This run uses the ASAP7 PDK with modified .lib files. The gates' delay, capacitance and power values were changed, so the results differ from those of the original ASAP7. The other PDK files (.lef, .gds, wire RC) are unchanged.

**config.mk**
```make
export PLATFORM = asap7
export DESIGN_NAME = patch_mac_engine
export DESIGN_NICKNAME = d
export VERILOG_FILES = /design/src/rtl/patch_mac_engine.sv
export SDC_FILE = /design/constraint.sdc
export NUM_CORES = 1
export LEC_CHECK = 0
export BC_NLDM_LIB_FILES = /design/modified/asap7sc7p5t_AO_RVT_FF_nldm_211120.lib /design/modified/asap7sc7p5t_INVBUF_RVT_FF_nldm_220122.lib /design/modified/asap7sc7p5t_OA_RVT_FF_nldm_211120.lib /design/modified/asap7sc7p5t_SIMPLE_RVT_FF_nldm_211120.lib /design/modified/asap7sc7p5t_SEQ_RVT_FF_nldm_220123.lib
export BUFFER_PORTS_ARGS = -buffer_cell BUFx2_ASAP7_75t_R
export CORE_MARGIN = 1
export CORE_UTILIZATION = 30
export CORNER = BC
export DETAILED_ROUTE_END_ITERATION = 7
export PLACE_DENSITY_LB_ADDON = 0.25
export SYNTH_ARGS = -nofsm -noshare
export SYNTH_HDL_FRONTEND = slang
export SYNTH_SLANG_ARGS = --single-unit
```
**constraint.sdc**
```tcl
# times in ps, capacitances in fF
create_clock -name bus_clk -period 780 [get_ports bus_clk]
set_input_delay 39 -clock bus_clk [delete_from_list [all_inputs] [get_ports bus_clk]]
set_output_delay 39 -clock bus_clk [all_outputs]
set_load 1 [all_outputs]
```
**src/rtl/patch_mac_engine.sv**
```systemverilog
// Kernel-load / patch multiply-accumulate stage between the Xillybus write
// streams (kernel, patch) and the 32-bit read stream (saturated results).
module patch_mac_engine #(
    parameter int N_TAPS = 9,
    parameter int ACC_W  = 40
) (
    input  logic        bus_clk,
    input  logic        bus_rst_n,
    input  logic        kern_empty,
    output logic        kern_rden,
    input  logic [31:0] kern_data,
    input  logic        kern_open,
    input  logic        patch_empty,
    output logic        patch_rden,
    input  logic [31:0] patch_data,
    input  logic        patch_open,
    input  logic        res_full,
    output logic        res_wren,
    output logic [31:0] res_data,
    output logic        kernel_valid,
    output logic        busy,
    output logic [15:0] patch_count
);

    localparam int CNT_W = $clog2(N_TAPS + 2);
    localparam int IDX_W = $clog2(N_TAPS);
    localparam logic [CNT_W-1:0] N_PIX  = CNT_W'(N_TAPS);
    localparam logic [CNT_W-1:0] N_KERN = CNT_W'(N_TAPS + 1);
    localparam logic signed [ACC_W-1:0] ACC_MAX = {{(ACC_W-31){1'b0}}, {31{1'b1}}};
    localparam logic signed [ACC_W-1:0] ACC_MIN = {{(ACC_W-31){1'b1}}, {31{1'b0}}};

    typedef enum logic [1:0] {S_IDLE, S_LOAD, S_MAC, S_OUT} state_t;
    state_t state, state_nxt;

    logic signed [15:0]      coef [N_TAPS];
    logic signed [31:0]      bias;
    logic [CNT_W-1:0]        iss_cnt, ret_cnt, acc_cnt;
    logic                    kern_ret, patch_ret, prod_vld;
    logic signed [31:0]      prod;
    logic signed [ACC_W-1:0] acc;
    logic [31:0]             acc_sat;
    logic                    bias_land;
    logic                    unused_patch_hi;

    // Pixel words carry data in the low half only.
    assign unused_patch_hi = ^patch_data[31:16];

    assign busy      = (state != S_IDLE);
    assign bias_land = (state == S_LOAD) && kern_open && kern_ret && (ret_cnt == N_PIX);

    always_comb begin
        // NOTE: every signal written here gets a default first, so no latch is inferred.
        state_nxt  = state;
        kern_rden  = 1'b0;
        patch_rden = 1'b0;
        res_wren   = 1'b0;
        unique case (state)
            S_IDLE: begin
                if (!kern_empty)                       state_nxt = S_LOAD;
                else if (kernel_valid && !patch_empty) state_nxt = S_MAC;
            end
            S_LOAD: begin
                if (!kern_open) begin
                    state_nxt = S_IDLE;
                end else begin
                    kern_rden = !kern_empty && (iss_cnt < N_KERN);
                    if (bias_land) state_nxt = S_IDLE;
                end
            end
            S_MAC: begin
                if (!patch_open) begin
                    state_nxt = S_IDLE;
                end else begin
                    patch_rden = !patch_empty && (iss_cnt < N_PIX);
                    if (acc_cnt == N_PIX) state_nxt = S_OUT;
                end
            end
            S_OUT: begin
                if (!patch_open) begin
                    state_nxt = S_IDLE;
                end else if (!res_full) begin
                    res_wren  = 1'b1;
                    state_nxt = S_IDLE;
                end
            end
            default: state_nxt = S_IDLE;
        endcase
    end

    always_ff @(posedge bus_clk or negedge bus_rst_n) begin
        // NOTE: sequential state uses non-blocking assignments so every register samples pre-edge values.
        if (!bus_rst_n) state <= S_IDLE;
        else            state <= state_nxt;
    end

    // Counters are cleared in IDLE, so words from an aborted transfer never leak into the next one.
    always_ff @(posedge bus_clk or negedge bus_rst_n) begin
        if (!bus_rst_n) begin
            iss_cnt      <= '0;
            ret_cnt      <= '0;
            acc_cnt      <= '0;
            kern_ret     <= 1'b0;
            patch_ret    <= 1'b0;
            prod_vld     <= 1'b0;
            kernel_valid <= 1'b0;
            res_data     <= '0;
            patch_count  <= '0;
        end else begin
            kern_ret  <= kern_rden;
            patch_ret <= patch_rden;
            prod_vld  <= patch_ret && (state == S_MAC);
            if (state == S_IDLE) begin
                iss_cnt <= '0;
                ret_cnt <= '0;
                acc_cnt <= '0;
            end else begin
                if (kern_rden || patch_rden) iss_cnt <= iss_cnt + 1'b1;
                if (kern_ret || patch_ret)   ret_cnt <= ret_cnt + 1'b1;
                if (prod_vld)                acc_cnt <= acc_cnt + 1'b1;
            end
            if (state == S_IDLE && state_nxt == S_LOAD) kernel_valid <= 1'b0;
            else if (bias_land)                         kernel_valid <= 1'b1;
            if (state == S_MAC && state_nxt == S_OUT) res_data <= acc_sat;
            if (res_wren) patch_count <= patch_count + 1'b1;
        end
    end

    always_ff @(posedge bus_clk or negedge bus_rst_n) begin
        if (!bus_rst_n) begin
            // NOTE: the coefficient store is reset explicitly because a zero kernel is part of the reset state.
            for (int i = 0; i < N_TAPS; i++) coef[i] <= '0;
            bias <= '0;
            prod <= '0;
            acc  <= '0;
        end else begin
            if (state == S_LOAD && kern_ret) begin
                if (ret_cnt < N_PIX) coef[ret_cnt[IDX_W-1:0]] <= kern_data[15:0];
                else                 bias <= kern_data;
            end
            if (patch_ret)
                prod <= 32'($signed(patch_data[15:0])) * 32'(coef[ret_cnt[IDX_W-1:0]]);
            if (state == S_IDLE)                 acc <= ACC_W'(bias);
            else if (state == S_MAC && prod_vld) acc <= acc + ACC_W'(prod);
        end
    end

    // The accumulator is wide enough never to wrap; clamping happens only here.
    always_comb begin
        if (acc > ACC_MAX)      acc_sat = 32'h7FFF_FFFF;
        else if (acc < ACC_MIN) acc_sat = 32'h8000_0000;
        else                    acc_sat = acc[31:0];
    end

endmodule

```
**asap7_excerpts/config.mk**
```make
# Excerpt of asap7/config.mk
# A value set with ?= is a default, which the design's own settings replace.
export DONT_USE_CELLS          = *x1p*_ASAP7* *xp*_ASAP7*
export DONT_USE_CELLS          += SDF* ICG*
export MIN_ROUTING_LAYER       ?= M2
export MIN_CLK_ROUTING_LAYER   ?= M4
export MAX_ROUTING_LAYER       ?= M7
```
**asap7_excerpts/tech.lef**
```lef
# Excerpt of asap7/lef/asap7_tech_1x_201209.lef
LAYER M1
  TYPE ROUTING ;
  DIRECTION VERTICAL ;
  PITCH 0.036 ;
  WIDTH 0.018 ;
END M1
LAYER M2
  TYPE ROUTING ;
  DIRECTION HORIZONTAL ;
  WIDTH 0.018 ;
  PITCH 0.045 0.036 ;
END M2
LAYER M3
  TYPE ROUTING ;
  DIRECTION VERTICAL ;
  PITCH 0.036 ;
  WIDTH 0.018 ;
END M3
LAYER M4
  TYPE ROUTING ;
  DIRECTION HORIZONTAL ;
  PITCH 0.048 ;
  WIDTH 0.024 ;
END M4
LAYER M5
  TYPE ROUTING ;
  DIRECTION VERTICAL ;
  PITCH 0.048 ;
  WIDTH 0.024 ;
END M5
LAYER M6
  TYPE ROUTING ;
  DIRECTION HORIZONTAL ;
  PITCH 0.064 ;
  WIDTH 0.032 ;
END M6
LAYER M7
  TYPE ROUTING ;
  DIRECTION VERTICAL ;
  PITCH 0.064 ;
  WIDTH 0.032 ;
  TYPE ROUTING ;
  DIRECTION VERTICAL ;
END M7
# Excerpt of asap7/lef/asap7sc7p5t_28_R_1x_220121a.lef
SITE asap7sc7p5t
  CLASS CORE ;
  SIZE 0.054 BY 0.270 ;
END asap7sc7p5t
```
**asap7_excerpts/setRC.tcl**
```tcl
# Excerpt of asap7/setRC.tcl
# kohm/um and fF/um, for estimates until the routed wires are extracted.
set_layer_rc -layer M2 -resistance 4.62311E-02 -capacitance 1.84542E-01
set_layer_rc -layer M3 -resistance 3.63251E-02 -capacitance 1.53955E-01
set_layer_rc -layer M4 -resistance 2.03083E-02 -capacitance 1.89434E-01
set_layer_rc -layer M5 -resistance 1.93005E-02 -capacitance 1.71593E-01
set_layer_rc -layer M6 -resistance 1.18619E-02 -capacitance 1.76146E-01
set_layer_rc -layer M7 -resistance 1.25311E-02 -capacitance 1.47030E-01
set_wire_rc -signal -resistance 3.23151E-02 -capacitance 1.73323E-01
set_wire_rc -clock -resistance 5.13971E-02 -capacitance 1.44549E-01
```
**asap7_excerpts/modified/cells.lib**
```liberty
/* modified .lib: these are not the original PDK's values */
/* Excerpt of the modified library that the flow read. Cells: for some kinds of gate, the type with
   the most total area after synthesis. It also covers part of the worst setup path after layout.
   Some of that path's arcs have their delay table, with only the index points near the path's slews
   and loads. Where several tables fit an arc's edges, the slowest sets its delay; tables that set
   no delay on this path are left out. The other tables are samples, cut to their first index
   points. Units and nominal conditions, the same in each file, are given once. Everything else is
   left out. */
/* /design/modified/asap7sc7p5t_AO_RVT_FF_nldm_211120.lib (modified) */
library (asap7sc7p5t_AO_RVT_FF_nldm_211120) {
  delay_model : table_lookup;
  capacitive_load_unit (1,ff);
  leakage_power_unit : "1pW";
  time_unit : "1ps";
  voltage_unit : "1V";
  nom_voltage : 0.77;
  lu_table_template (delay_template_7x7_x1) {
    variable_1 : input_net_transition;
    variable_2 : total_output_net_capacitance;
  }
  cell (AO21x1_ASAP7_75t_R) {
    area : 0.08748;
    leakage_power () {
      value : 107.44;
    }
    pin (Y) {
      direction : output;
      function : "(A1 * A2) + (B)";
    }
    pin (A1) {
      direction : input;
      capacitance : 0.545607;
    }
    pin (A2) {
      direction : input;
      capacitance : 0.558072;
    }
    pin (B) {
      direction : input;
      capacitance : 0.558327;
    }
  }
  cell (AO31x2_ASAP7_75t_R) {
    area : 0.23328;
    pin (Y) {
      direction : output;
      function : "(A1 * A2 * A3) + (B)";
      timing () {
        related_pin : "A3";
        timing_sense : positive_unate;
        timing_type : combinational;
        cell_fall (delay_template_7x7_x1) {
          index_1 ("10, 20");
          index_2 ("1.44, 2.88");
          values ( \
            "17.3051, 19.6921", \
            "19.6632, 22.0612" \
          );
        }
      }
    }
    pin (A1) {
      direction : input;
      capacitance : 1.08822;
    }
    pin (A2) {
      direction : input;
      capacitance : 1.01875;
    }
    pin (A3) {
      direction : input;
      capacitance : 1.00989;
    }
    pin (B) {
      direction : input;
      capacitance : 0.876454;
    }
  }
}
/* /design/modified/asap7sc7p5t_INVBUF_RVT_FF_nldm_220122.lib (modified) */
library (asap7sc7p5t_INVBUF_RVT_FF_nldm_211120) {
  lu_table_template (delay_template_7x7_x1) {
    variable_1 : input_net_transition;
    variable_2 : total_output_net_capacitance;
  }
  power_lut_template (power_template_7x7_x1) {
    variable_1 : input_transition_time;
    variable_2 : total_output_net_capacitance;
  }
  cell (BUFx2_ASAP7_75t_R) {
    area : 0.0729;
    leakage_power () {
      value : 85.239;
    }
    pin (Y) {
      direction : output;
      function : "A";
    }
    pin (A) {
      direction : input;
      capacitance : 0.438552;
    }
  }
  cell (BUFx6f_ASAP7_75t_R) {
    area : 0.1458;
    pin (Y) {
      direction : output;
      function : "A";
      timing () {
        related_pin : "A";
        timing_sense : positive_unate;
        timing_type : combinational;
        cell_rise (delay_template_7x7_x1) {
          index_1 ("20, 40, 80");
          index_2 ("11.52, 23.04");
          values ( \
            "16.3383, 20.7873", \
            "19.2857, 23.7332", \
            "23.1468, 27.6013" \
          );
        }
      }
    }
    pin (A) {
      direction : input;
      capacitance : 1.0132;
    }
  }
  cell (INVx1_ASAP7_75t_R) {
    area : 0.04374;
    leakage_power () {
      value : 31.6377;
    }
    pin (Y) {
      direction : output;
      function : "!A";
      timing () {
        related_pin : "A";
        timing_sense : negative_unate;
        timing_type : combinational;
        cell_rise (delay_template_7x7_x1) {
          index_1 ("5, 10, 20");
          index_2 ("0.72, 1.44, 2.88");
          values ( \
            "4.22141, 5.82654, 8.96965", \
            "5.42272, 7.19338, 10.3223", \
            "7.1228, 9.47477, 13.1809" \
          );
        }
      }
      internal_power () {
        related_pin : "A";
        rise_power (power_template_7x7_x1) {
          index_1 ("5, 10, 20");
          index_2 ("0.72, 1.44");
          values ( \
            "0.0952295, 0.0980776", \
            "0.0916897, 0.0934038", \
            "0.0929262, 0.093596" \
          );
        }
      }
    }
    pin (A) {
      direction : input;
      capacitance : 0.546973;
    }
  }
}
/* /design/modified/asap7sc7p5t_OA_RVT_FF_nldm_211120.lib (modified) */
library (asap7sc7p5t_OA_RVT_FF_nldm_211120) {
  lu_table_template (delay_template_7x7_x1) {
    variable_1 : input_net_transition;
    variable_2 : total_output_net_capacitance;
  }
  cell (OA21x2_ASAP7_75t_R) {
    area : 0.10206;
    leakage_power () {
      value : 149.175;
    }
    pin (Y) {
      direction : output;
      function : "(A1 * B) + (A2 * B)";
      timing () {
        related_pin : "A2";
        timing_sense : positive_unate;
        timing_type : combinational;
        cell_rise (delay_template_7x7_x1) {
          index_1 ("10, 20");
          index_2 ("1.44, 2.88");
          values ( \
            "18.9156, 21.81", \
            "22.0234, 24.9104" \
          );
        }
      }
    }
    pin (A1) {
      direction : input;
      capacitance : 0.680193;
    }
    pin (A2) {
      direction : input;
      capacitance : 0.713339;
    }
    pin (B) {
      direction : input;
      capacitance : 0.699953;
    }
  }
}
/* /design/modified/asap7sc7p5t_SIMPLE_RVT_FF_nldm_211120.lib (modified) */
library (asap7sc7p5t_SIMPLE_RVT_FF_nldm_250407) {
  lu_table_template (delay_template_7x7) {
    variable_1 : input_net_transition;
    variable_2 : total_output_net_capacitance;
  }
  power_lut_template (power_template_7x7) {
    variable_1 : input_transition_time;
    variable_2 : total_output_net_capacitance;
  }
  cell (AND2x2_ASAP7_75t_R) {
    area : 0.08748;
    cell_leakage_power : 151.707;
    leakage_power () {
      value : 151.707;
    }
    pin (Y) {
      direction : output;
      function : "(A * B)";
    }
    pin (A) {
      direction : input;
      capacitance : 0.616424;
    }
    pin (B) {
      direction : input;
      capacitance : 0.628942;
    }
  }
  cell (AND3x1_ASAP7_75t_R) {
    area : 0.08748;
    pin (Y) {
      direction : output;
      function : "(A * B * C)";
      timing () {
        related_pin : "C";
        timing_sense : positive_unate;
        timing_type : combinational;
        cell_fall (delay_template_7x7) {
          index_1 ("5, 10, 20");
          index_2 ("0.72, 1.44, 2.88");
          values ( \
            "11.6499, 13.6426, 17.2438", \
            "13.3648, 15.3548, 18.9635", \
            "16.2941, 18.3171, 21.9579" \
          );
        }
      }
    }
    pin (A) {
      direction : input;
      capacitance : 0.712121;
    }
    pin (B) {
      direction : input;
      capacitance : 0.667567;
    }
    pin (C) {
      direction : input;
      capacitance : 0.703505;
    }
  }
  cell (FAx1_ASAP7_75t_R) {
    area : 0.20412;
    cell_leakage_power : 159.973;
    leakage_power () {
      value : 159.973;
    }
    pin (CON) {
      direction : output;
      function : "(!A * !B) + (!A * !CI) + (!B * !CI)";
      internal_power () {
        related_pin : "CI";
        rise_power (power_template_7x7) {
          index_1 ("5, 10");
          index_2 ("0.72, 1.44, 2.88");
          values ( \
            "0.518692, 0.522265, 0.524896", \
            "0.511059, 0.516661, 0.521499" \
          );
        }
      }
    }
    pin (SN) {
      direction : output;
      function : "(A * B * !CI) + (A * !B * CI) + (!A * B * CI) + (!A * !B * !CI)";
    }
    pin (A) {
      direction : input;
      capacitance : 2.04328;
    }
    pin (B) {
      direction : input;
      capacitance : 2.24198;
    }
    pin (CI) {
      direction : input;
      capacitance : 1.65129;
    }
  }
  cell (MAJx2_ASAP7_75t_R) {
    area : 0.13122;
    pin (Y) {
      direction : output;
      function : "(A * B) + (A * C) + (B * C)";
      timing () {
        related_pin : "C";
        timing_sense : positive_unate;
        timing_type : combinational;
        when : "(!A * B)";
        cell_fall (delay_template_7x7) {
          index_1 ("5, 10, 20");
          index_2 ("1.44, 2.88");
          values ( \
            "17.336, 19.6012", \
            "18.5411, 20.8042", \
            "20.7148, 22.9731" \
          );
        }
      }
    }
    pin (A) {
      direction : input;
      capacitance : 0.660089;
    }
    pin (B) {
      direction : input;
      capacitance : 1.2507;
    }
    pin (C) {
      direction : input;
      capacitance : 1.07706;
    }
  }
  cell (NAND2x1_ASAP7_75t_R) {
    area : 0.08748;
    cell_leakage_power : 94.1994;
    leakage_power () {
      value : 94.1994;
    }
    pin (Y) {
      direction : output;
      function : "(!A) + (!B)";
      timing () {
        related_pin : "B";
        timing_sense : negative_unate;
        timing_type : combinational;
        cell_fall (delay_template_7x7) {
          index_1 ("10, 20, 40");
          index_2 ("0.72, 1.44, 2.88");
          values ( \
            "4.35022, 5.63279, 7.74648", \
            "5.26853, 6.97107, 9.67666", \
            "6.30969, 8.59453, 12.1733" \
          );
        }
      }
    }
    pin (A) {
      direction : input;
      capacitance : 0.863184;
    }
    pin (B) {
      direction : input;
      capacitance : 0.86444;
    }
  }
  cell (NOR2x1_ASAP7_75t_R) {
    area : 0.08748;
    cell_leakage_power : 69.2681;
    leakage_power () {
      value : 69.2681;
    }
    pin (Y) {
      direction : output;
      function : "(!A * !B)";
      timing () {
        related_pin : "A";
        timing_sense : negative_unate;
        timing_type : combinational;
        cell_rise (delay_template_7x7) {
          index_1 ("5, 10, 20");
          index_2 ("0.72, 1.44");
          values ( \
            "7.34494, 9.38989", \
            "8.66425, 10.7745", \
            "10.3639, 12.8799" \
          );
        }
      }
    }
    pin (A) {
      direction : input;
      capacitance : 0.827974;
    }
    pin (B) {
      direction : input;
      capacitance : 0.839184;
    }
  }
  cell (OR3x1_ASAP7_75t_R) {
    area : 0.08748;
    cell_leakage_power : 117.219;
    leakage_power () {
      value : 117.219;
    }
    pin (Y) {
      direction : output;
      function : "(A) + (B) + (C)";
    }
    pin (A) {
      direction : input;
      capacitance : 0.562178;
    }
    pin (B) {
      direction : input;
      capacitance : 0.527341;
    }
    pin (C) {
      direction : input;
      capacitance : 0.55579;
    }
  }
  cell (OR4x1_ASAP7_75t_R) {
    area : 0.10206;
    pin (Y) {
      direction : output;
      function : "(A) + (B) + (C) + (D)";
      timing () {
        related_pin : "B";
        timing_sense : positive_unate;
        timing_type : combinational;
        cell_fall (delay_template_7x7) {
          index_1 ("5, 10, 20");
          index_2 ("1.44, 2.88, 5.76");
          values ( \
            "19.6992, 23.1786, 29.0363", \
            "20.3954, 23.8741, 29.7349", \
            "21.9739, 25.4543, 31.321" \
          );
        }
      }
    }
    pin (A) {
      direction : input;
      capacitance : 0.56496;
    }
    pin (B) {
      direction : input;
      capacitance : 0.527735;
    }
    pin (C) {
      direction : input;
      capacitance : 0.526607;
    }
    pin (D) {
      direction : input;
      capacitance : 0.542181;
    }
  }
  cell (TIEHIx1_ASAP7_75t_R) {
    area : 0.04374;
    cell_leakage_power : 1.53943;
    leakage_power () {
      value : 1.53943;
    }
    pin (H) {
      direction : output;
      function : "1";
    }
  }
  cell (XNOR2x2_ASAP7_75t_R) {
    area : 0.16038;
    cell_leakage_power : 177.52;
    leakage_power () {
      value : 177.52;
    }
    pin (Y) {
      direction : output;
      function : "(A * B) + (!A * !B)";
      timing () {
        related_pin : "B";
        timing_sense : negative_unate;
        timing_type : combinational;
        when : "!A";
        cell_fall (delay_template_7x7) {
          index_1 ("5, 10, 20");
          index_2 ("1.44, 2.88, 5.76");
          values ( \
            "25.5424, 28.2409, 32.6619", \
            "26.7905, 29.4837, 33.9041", \
            "28.7772, 31.4718, 35.9022" \
          );
        }
      }
    }
    pin (A) {
      direction : input;
      capacitance : 1.19046;
    }
    pin (B) {
      direction : input;
      capacitance : 1.11577;
    }
  }
}
/* /design/modified/asap7sc7p5t_SEQ_RVT_FF_nldm_220123.lib (modified) */
library (asap7sc7p5t_SEQ_RVT_FF_nldm_220123) {
  lu_table_template (delay_template_7x7) {
    variable_1 : input_net_transition;
    variable_2 : total_output_net_capacitance;
  }
  power_lut_template (passive_power_template_7x1) {
    variable_1 : input_transition_time;
  }
  cell (DFFASRHQNx1_ASAP7_75t_R) {
    area : 0.37908;
    leakage_power () {
      value : 194.484;
    }
    pin (QN) {
      direction : output;
      function : "IQN";
      timing () {
        related_pin : "CLK";
        timing_sense : non_unate;
        timing_type : rising_edge;
        cell_rise (delay_template_7x7) {
          index_1 ("5, 10");
          index_2 ("1.44, 2.88");
          values ( \
            "45.7377, 52.3251", \
            "47.4611, 54.0517" \
          );
        }
      }
    }
    pin (CLK) {
      direction : input;
      capacitance : 0.477994;
      internal_power () {
        when : "(!D * !RESETN * !SETN * !QN)";
        rise_power (passive_power_template_7x1) {
          index_1 ("5, 10, 20");
          values ( \
            "0.27429, 0.270321, 0.266477" \
          );
        }
      }
    }
    pin (D) {
      direction : input;
      capacitance : 0.592258;
    }
    pin (RESETN) {
      direction : input;
      capacitance : 0.762764;
    }
    pin (SETN) {
      direction : input;
      capacitance : 1.10624;
    }
    ff (IQN,IQNN) {
      clear : "!SETN";
      clocked_on : "CLK";
      next_state : "!D";
      preset : "!RESETN";
    }
  }
}
```
The following results are with the modified .lib, not the original.
The excerpt's cells in the synthesized netlist:

Instances and area
* DFFASRHQNx1: count 314, area of all instances 119.031 um^2
* FAx1: count 231, area of all instances 47.152 um^2
* INVx1: count 544, area of all instances 23.795 um^2
* AND2x2: count 267, area of all instances 23.357 um^2
* AO21x1: count 263, area of all instances 23.007 um^2
* XNOR2x2: count 141, area of all instances 22.614 um^2
* NOR2x1: count 226, area of all instances 19.770 um^2
* BUFx2: count 230, area of all instances 16.767 um^2
* NAND2x1: count 185, area of all instances 16.184 um^2
* OA21x2: count 107, area of all instances 10.920 um^2
* MAJx2: count 58, area of all instances 7.611 um^2
* OR3x1: count 77, area of all instances 6.736 um^2
* AND3x1: count 52, area of all instances 4.549 um^2
* OR4x1: count 14, area of all instances 1.429 um^2
* AO31x2: count 4, area of all instances 0.933 um^2
* BUFx6f: count 2, area of all instances 0.292 um^2
* TIEHIx1: count 1, area of all instances 0.044 um^2
* other types (28): count 411, area of all instances 54.179 um^2
* all cells: count 3127, area of all instances 398.369 um^2

Slew, load and delay along the final worst setup path:

With extracted wires. A load is pins plus wire; the timer also models wire resistance, so a delay can differ from the table's value at that load.

* path type: register to register
* clock arrival at the launching flip-flop: 54.0 ps

Arcs
* DFFASRHQNx1: arc CLK->QN, transitions rise->rise, wire delay to the input 0.0 ps, slew at the input 9.5 ps, fanout 2, load capacitance 2.10 fF, arc delay 50.3 ps
* BUFx6f: arc A->Y, transitions rise->rise, wire delay to the input 0.1 ps, slew at the input 25.7 ps, fanout 18, load capacitance 14.47 fF, arc delay 16.6 ps
* NAND2x1: arc B->Y, transitions rise->fall, wire delay to the input 3.8 ps, slew at the input 20.1 ps, fanout 1, load capacitance 0.51 fF, arc delay 4.8 ps
* OA211x2: arc B->Y, transitions fall->fall, wire delay to the input 0.0 ps, slew at the input 5.9 ps, fanout 1, load capacitance 0.61 fF, arc delay 27.6 ps
* OR3x1: arc C->Y, transitions fall->fall, wire delay to the input 0.0 ps, slew at the input 10.3 ps, fanout 1, load capacitance 0.52 fF, arc delay 14.8 ps
* AO32x1: arc A3->Y, transitions fall->fall, wire delay to the input 0.0 ps, slew at the input 5.5 ps, fanout 2, load capacitance 2.24 fF, arc delay 28.3 ps
* AND2x2: arc B->Y, transitions fall->fall, wire delay to the input 0.5 ps, slew at the input 17.7 ps, fanout 2, load capacitance 2.59 fF, arc delay 20.1 ps
* XNOR2x2: arc A->Y, transitions fall->rise, wire delay to the input 0.2 ps, slew at the input 11.5 ps, fanout 1, load capacitance 1.26 fF, arc delay 22.8 ps
* XNOR2x2: arc B->Y, transitions rise->fall, wire delay to the input 0.1 ps, slew at the input 8.6 ps, fanout 3, load capacitance 2.01 fF, arc delay 27.5 ps
* AND3x1: arc C->Y, transitions fall->fall, wire delay to the input 0.1 ps, slew at the input 10.5 ps, fanout 1, load capacitance 0.76 fF, arc delay 13.6 ps
* AO21x1: arc B->Y, transitions fall->fall, wire delay to the input 0.1 ps, slew at the input 6.7 ps, fanout 1, load capacitance 0.47 fF, arc delay 15.6 ps
* AO22x1: arc A2->Y, transitions fall->fall, wire delay to the input 0.0 ps, slew at the input 6.7 ps, fanout 1, load capacitance 0.58 fF, arc delay 18.8 ps
* [... 11 more ...]
* MAJx2: arc C->Y, transitions fall->fall, wire delay to the input 0.1 ps, slew at the input 7.3 ps, fanout 2, load capacitance 1.94 fF, arc delay 18.6 ps
* AO221x2: arc B2->Y, transitions fall->fall, wire delay to the input 0.1 ps, slew at the input 9.7 ps, fanout 3, load capacitance 2.05 fF, arc delay 28.4 ps
* OA211x2: arc A2->Y, transitions fall->fall, wire delay to the input 0.2 ps, slew at the input 12.9 ps, fanout 2, load capacitance 1.77 fF, arc delay 28.6 ps
* AO222x2: arc C1->Y, transitions fall->fall, wire delay to the input 0.1 ps, slew at the input 13.7 ps, fanout 1, load capacitance 0.53 fF, arc delay 30.3 ps
* OA211x2: arc C->Y, transitions fall->fall, wire delay to the input 0.0 ps, slew at the input 9.4 ps, fanout 2, load capacitance 1.35 fF, arc delay 32.2 ps
* AO221x2: arc A2->Y, transitions fall->fall, wire delay to the input 0.2 ps, slew at the input 12.4 ps, fanout 3, load capacitance 2.06 fF, arc delay 30.3 ps
* OA211x2: arc C->Y, transitions fall->fall, wire delay to the input 0.3 ps, slew at the input 13.0 ps, fanout 1, load capacitance 0.63 fF, arc delay 31.9 ps
* OR4x1: arc B->Y, transitions fall->fall, wire delay to the input 0.0 ps, slew at the input 10.4 ps, fanout 2, load capacitance 1.96 fF, arc delay 21.6 ps
* AO31x2: arc A3->Y, transitions fall->fall, wire delay to the input 0.3 ps, slew at the input 12.5 ps, fanout 3, load capacitance 2.77 fF, arc delay 19.9 ps
* OA31x2: arc A3->Y, transitions fall->fall, wire delay to the input 0.4 ps, slew at the input 13.7 ps, fanout 1, load capacitance 1.89 fF, arc delay 22.3 ps
* XNOR2x1: arc B->Y, transitions fall->rise, wire delay to the input 0.1 ps, slew at the input 12.5 ps, fanout 1, load capacitance 0.80 fF, arc delay 9.7 ps
* OA21x2: arc A2->Y, transitions rise->rise, wire delay to the input 0.1 ps, slew at the input 12.5 ps, fanout 1, load capacitance 0.67 fF, arc delay 18.1 ps

* arrival time: 809.3 ps
* data required time: 817.6 ps
* setup slack: 8.3 ps

The following results are with the modified .lib, not the original.
==> results.toml <==
[drt]
wl_mm = 8.65
wl_m4_microns = 426
drcViolationCount = 0
dr.pass1.iters = 4
avgRoutedWirePerCell_microns = 2.27
ant_nets = 0
viasPerCell = 6.83
wl_m3_mm = 4.50
m2Wirelength_mm = 3.52
initialDrtViolationCount = 533
num_vias = 26000

[floorplan]
die_y_microns = 38.4
die_area_sq_mm = 0.00148
core_sq_mm = 0.00132
initial_utilization = 0.303
pin_count = 124
num_rows = 134
die_w_microns = 38.4

[sta]
max_slew_margin = 0.109
tns_ps = 0
finClkSkew_ps = 6.34
worst_pin_slew_ps = 285
finalCritPeriodShare = 0.989
period_needed_ps = 772
setup_viol = 0
drv_slew = 0
rsz0062_at_grt = "yes"
hold_viol = 0
fmax_mhz = 1300

[final_layout]
antenna_cells = 0
multi_input_area_sq_um = 238
syn_to_final_growth_pct = 9.14
fill_cells = 6453
layout.cells.most_common_list = "INVx1 (543), DFFASRHQNx1 (314), TIEHIx1 (314)"
drive_above_1_share = 0.322
layout_commonest_cell = "INVx1"
seq_area_sq_um = 119
nets = 3761

[place]
place.gp.congestion = 0.546
post-dp-hpwl_mm = 6.42
io_buffers = 107

[yosys]
synth_comb_area_leader = "simple AND/OR/NAND/NOR gates"
synth_xor_area_frac = 0.0907
synth-simple-area-share = 0.201
yosysWarnings = 1
avgSynthCellArea_sq_um = 0.127
netlist.area_leader.share = 0.299
yosys_register_bits = 314
yosysTopAreaCell = "DFFASRHQNx1"
yosysSeqAreaShare = 0.299
ys_types = 45
synth.area.top_cells = "DFFASRHQNx1 (30%), FAx1 (12%), INVx1 (6.0%), AND2x2 (5.9%), AO21x1 (5.8%)"
synth_compound_area_frac = 0.167
synth-async-reset-ratio = 1.00
synthCells = 3127
ys.flop_type = "DFFASRHQNx1"
synth_fa_ha_area_frac = 0.137
synthesis.area_sq_um = 398

[worst_setup_path]
slowest_stage = "DFFASRHQNx1"
crit_path_end_kind = "register"
cp_top_family = "compound AO/OA/AOI/OAI gates"
worstPathMaxFanout = 18
critical-path-max-stage-delay_ps = 50
start_kind = "register"
critPathBufInv = 4
critical_path_arrival_ps = 809
critPathRequiredTime_ps = 818
path_class = "reg -> reg"

[clock_network]
clockBufferDepth = 3
clock_sinks = 314
h-tree-depth = 1
clkLatencyLatePin_ps = 56
cts_root_buf = "BUFx8"
cts_tree = "done"
numCtsBuffers = 22
clkTransAtPathRegs_ps = 17

[outcome]
status = "finished, final reports clean"

[grt]
grt_overflow_total = 0
grt_pass1_wl_mm = 13.5
globalRouteTotalUtil = 0.0704
grt_pass1_vias = 24700
grt_max_degree = 102

[job]
max-cap-violations = 0

[min_path]
holdCritPathClass = "in -> reg"
-- final timing paths --
path                                          startpoint  slack [ps]  depth (start not counted)                          end
worst max-delay path              ret_cnt[1]$_DFFE_PN0P_           8                         34         prod[28]$_DFFE_PN0P_
worst min-delay path                       kern_data[21]         0.8                          3         bias[21]$_DFFE_PN0P_
worst max register to register    ret_cnt[1]$_DFFE_PN0P_           8                         34         prod[28]$_DFFE_PN0P_
worst min register to register  kernel_valid$_DFFE_PN0P_          44                          1     kernel_valid$_DFFE_PN0P_
max in group asynchronous                      bus_rst_n         614                          6  patch_count[13]$_DFFE_PN0P_
min in group asynchronous                      bus_rst_n           8                          4         coef[24]$_DFFE_PN0P_
-- timing repair --
action,CTS,global route
endpoints found under the hold margin,59,29
setup buffers,9,20
gates resized for setup,0,6
pin swaps,7,12
endpoints found under the setup margin,4,8
hold buffers,18,2
-- metal layers --
layer,vias up,global-route usage,share of wire
M1,9630,-,-
M2,15500,0.166,0.41
M3,809,0.153,0.52
M4,118,0.0108,0.049
M5,0,0.0102,0.024
M6,0,0,0
M7,-,0,0
-- kinds of logic (layout without fill, tap and decap cells) --
group	after synthesis	after routing
buffers and inverters	785	820
DFF	314	314
other	1	314
AOI/OAI and AO/OA	608	608
xor gates and xnor gates	225	225
adders and majority gates	289	289
and+or+nand+nor	905	905
-- tightest hold or removal path: stages --
cell	delay (ps)
BUFx2	8
BUFx2	10
AO21x1	15
-- final cells by class --
cell class              instances  share of cell area
repair buffers                235              0.0458
multi-input cells            2027               0.547
clock inverters                 5             0.00141
inverters                     545              0.0550
well taps                     336              0.0225
flip-flops and latches        314               0.274
clock buffers                  35              0.0229
tie cells                     314              0.0316
-- per-stage QoR --
| step | hold slack [ps] | area, sq um | std cells | setup WS (ps) | utilization |
|---|---|---|---|---|---|
| floorplan | 19.9 | 414 | 3440 | -21.5 | - |
| global placement | 43.1 | 420 | 3721 | -3.24 | 0.319 |
| detailed placement | 43.9 | 420 | 3721 | -7.26 | 0.319 |
| CTS | 0.105 | 432 | 3788 | 1.50 | 0.328 |
| global route | 0.848 | 435 | 3811 | -13.6 | 0.330 |
| finish | 0.823 | 435 | 3811 | 8.34 | 0.330 |
-- sequential cells by signal (all words and copies together), names as in the netlist --
register and count:
ret_cnt 4, res_data 32, state 2, bias 32, patch_ret 1, prod 32
prod_vld 1, coef 144, iss_cnt 4, acc_cnt 4, patch_count 16, kernel_valid 1
kern_ret 1, acc 40
-- synth_stat cells, types with 4 or more instances --
cell type    count
BUFx3            5
OA21x2         107
OA211x2         85
AOI21x1         27
AOI211x1        11
NAND3x1          4
AO21x1         263
MAJx2           58
DFFASRHQNx1    314
OR4x1           14
AND3x1          52
AND4x1          17
AO22x1           7
AO32x1          17
AO31x2           4
OA31x2           5
FAx1           231
AOI22x1          4
XOR2x2          81
OR2x2           56
AO211x2          6
OAI21x1         26
XNOR2x2        141
OR3x1           77
OA222x2         20
NAND2x1        185
AND2x2         267
OAI22x1         10
NOR2x1         226
AND5x1           4
BUFx2          230
INVx1          544
AO221x1          7
Power is not shown: default switching activity piles up to over one toggle a cycle in this logic, so the estimate is an artifact.
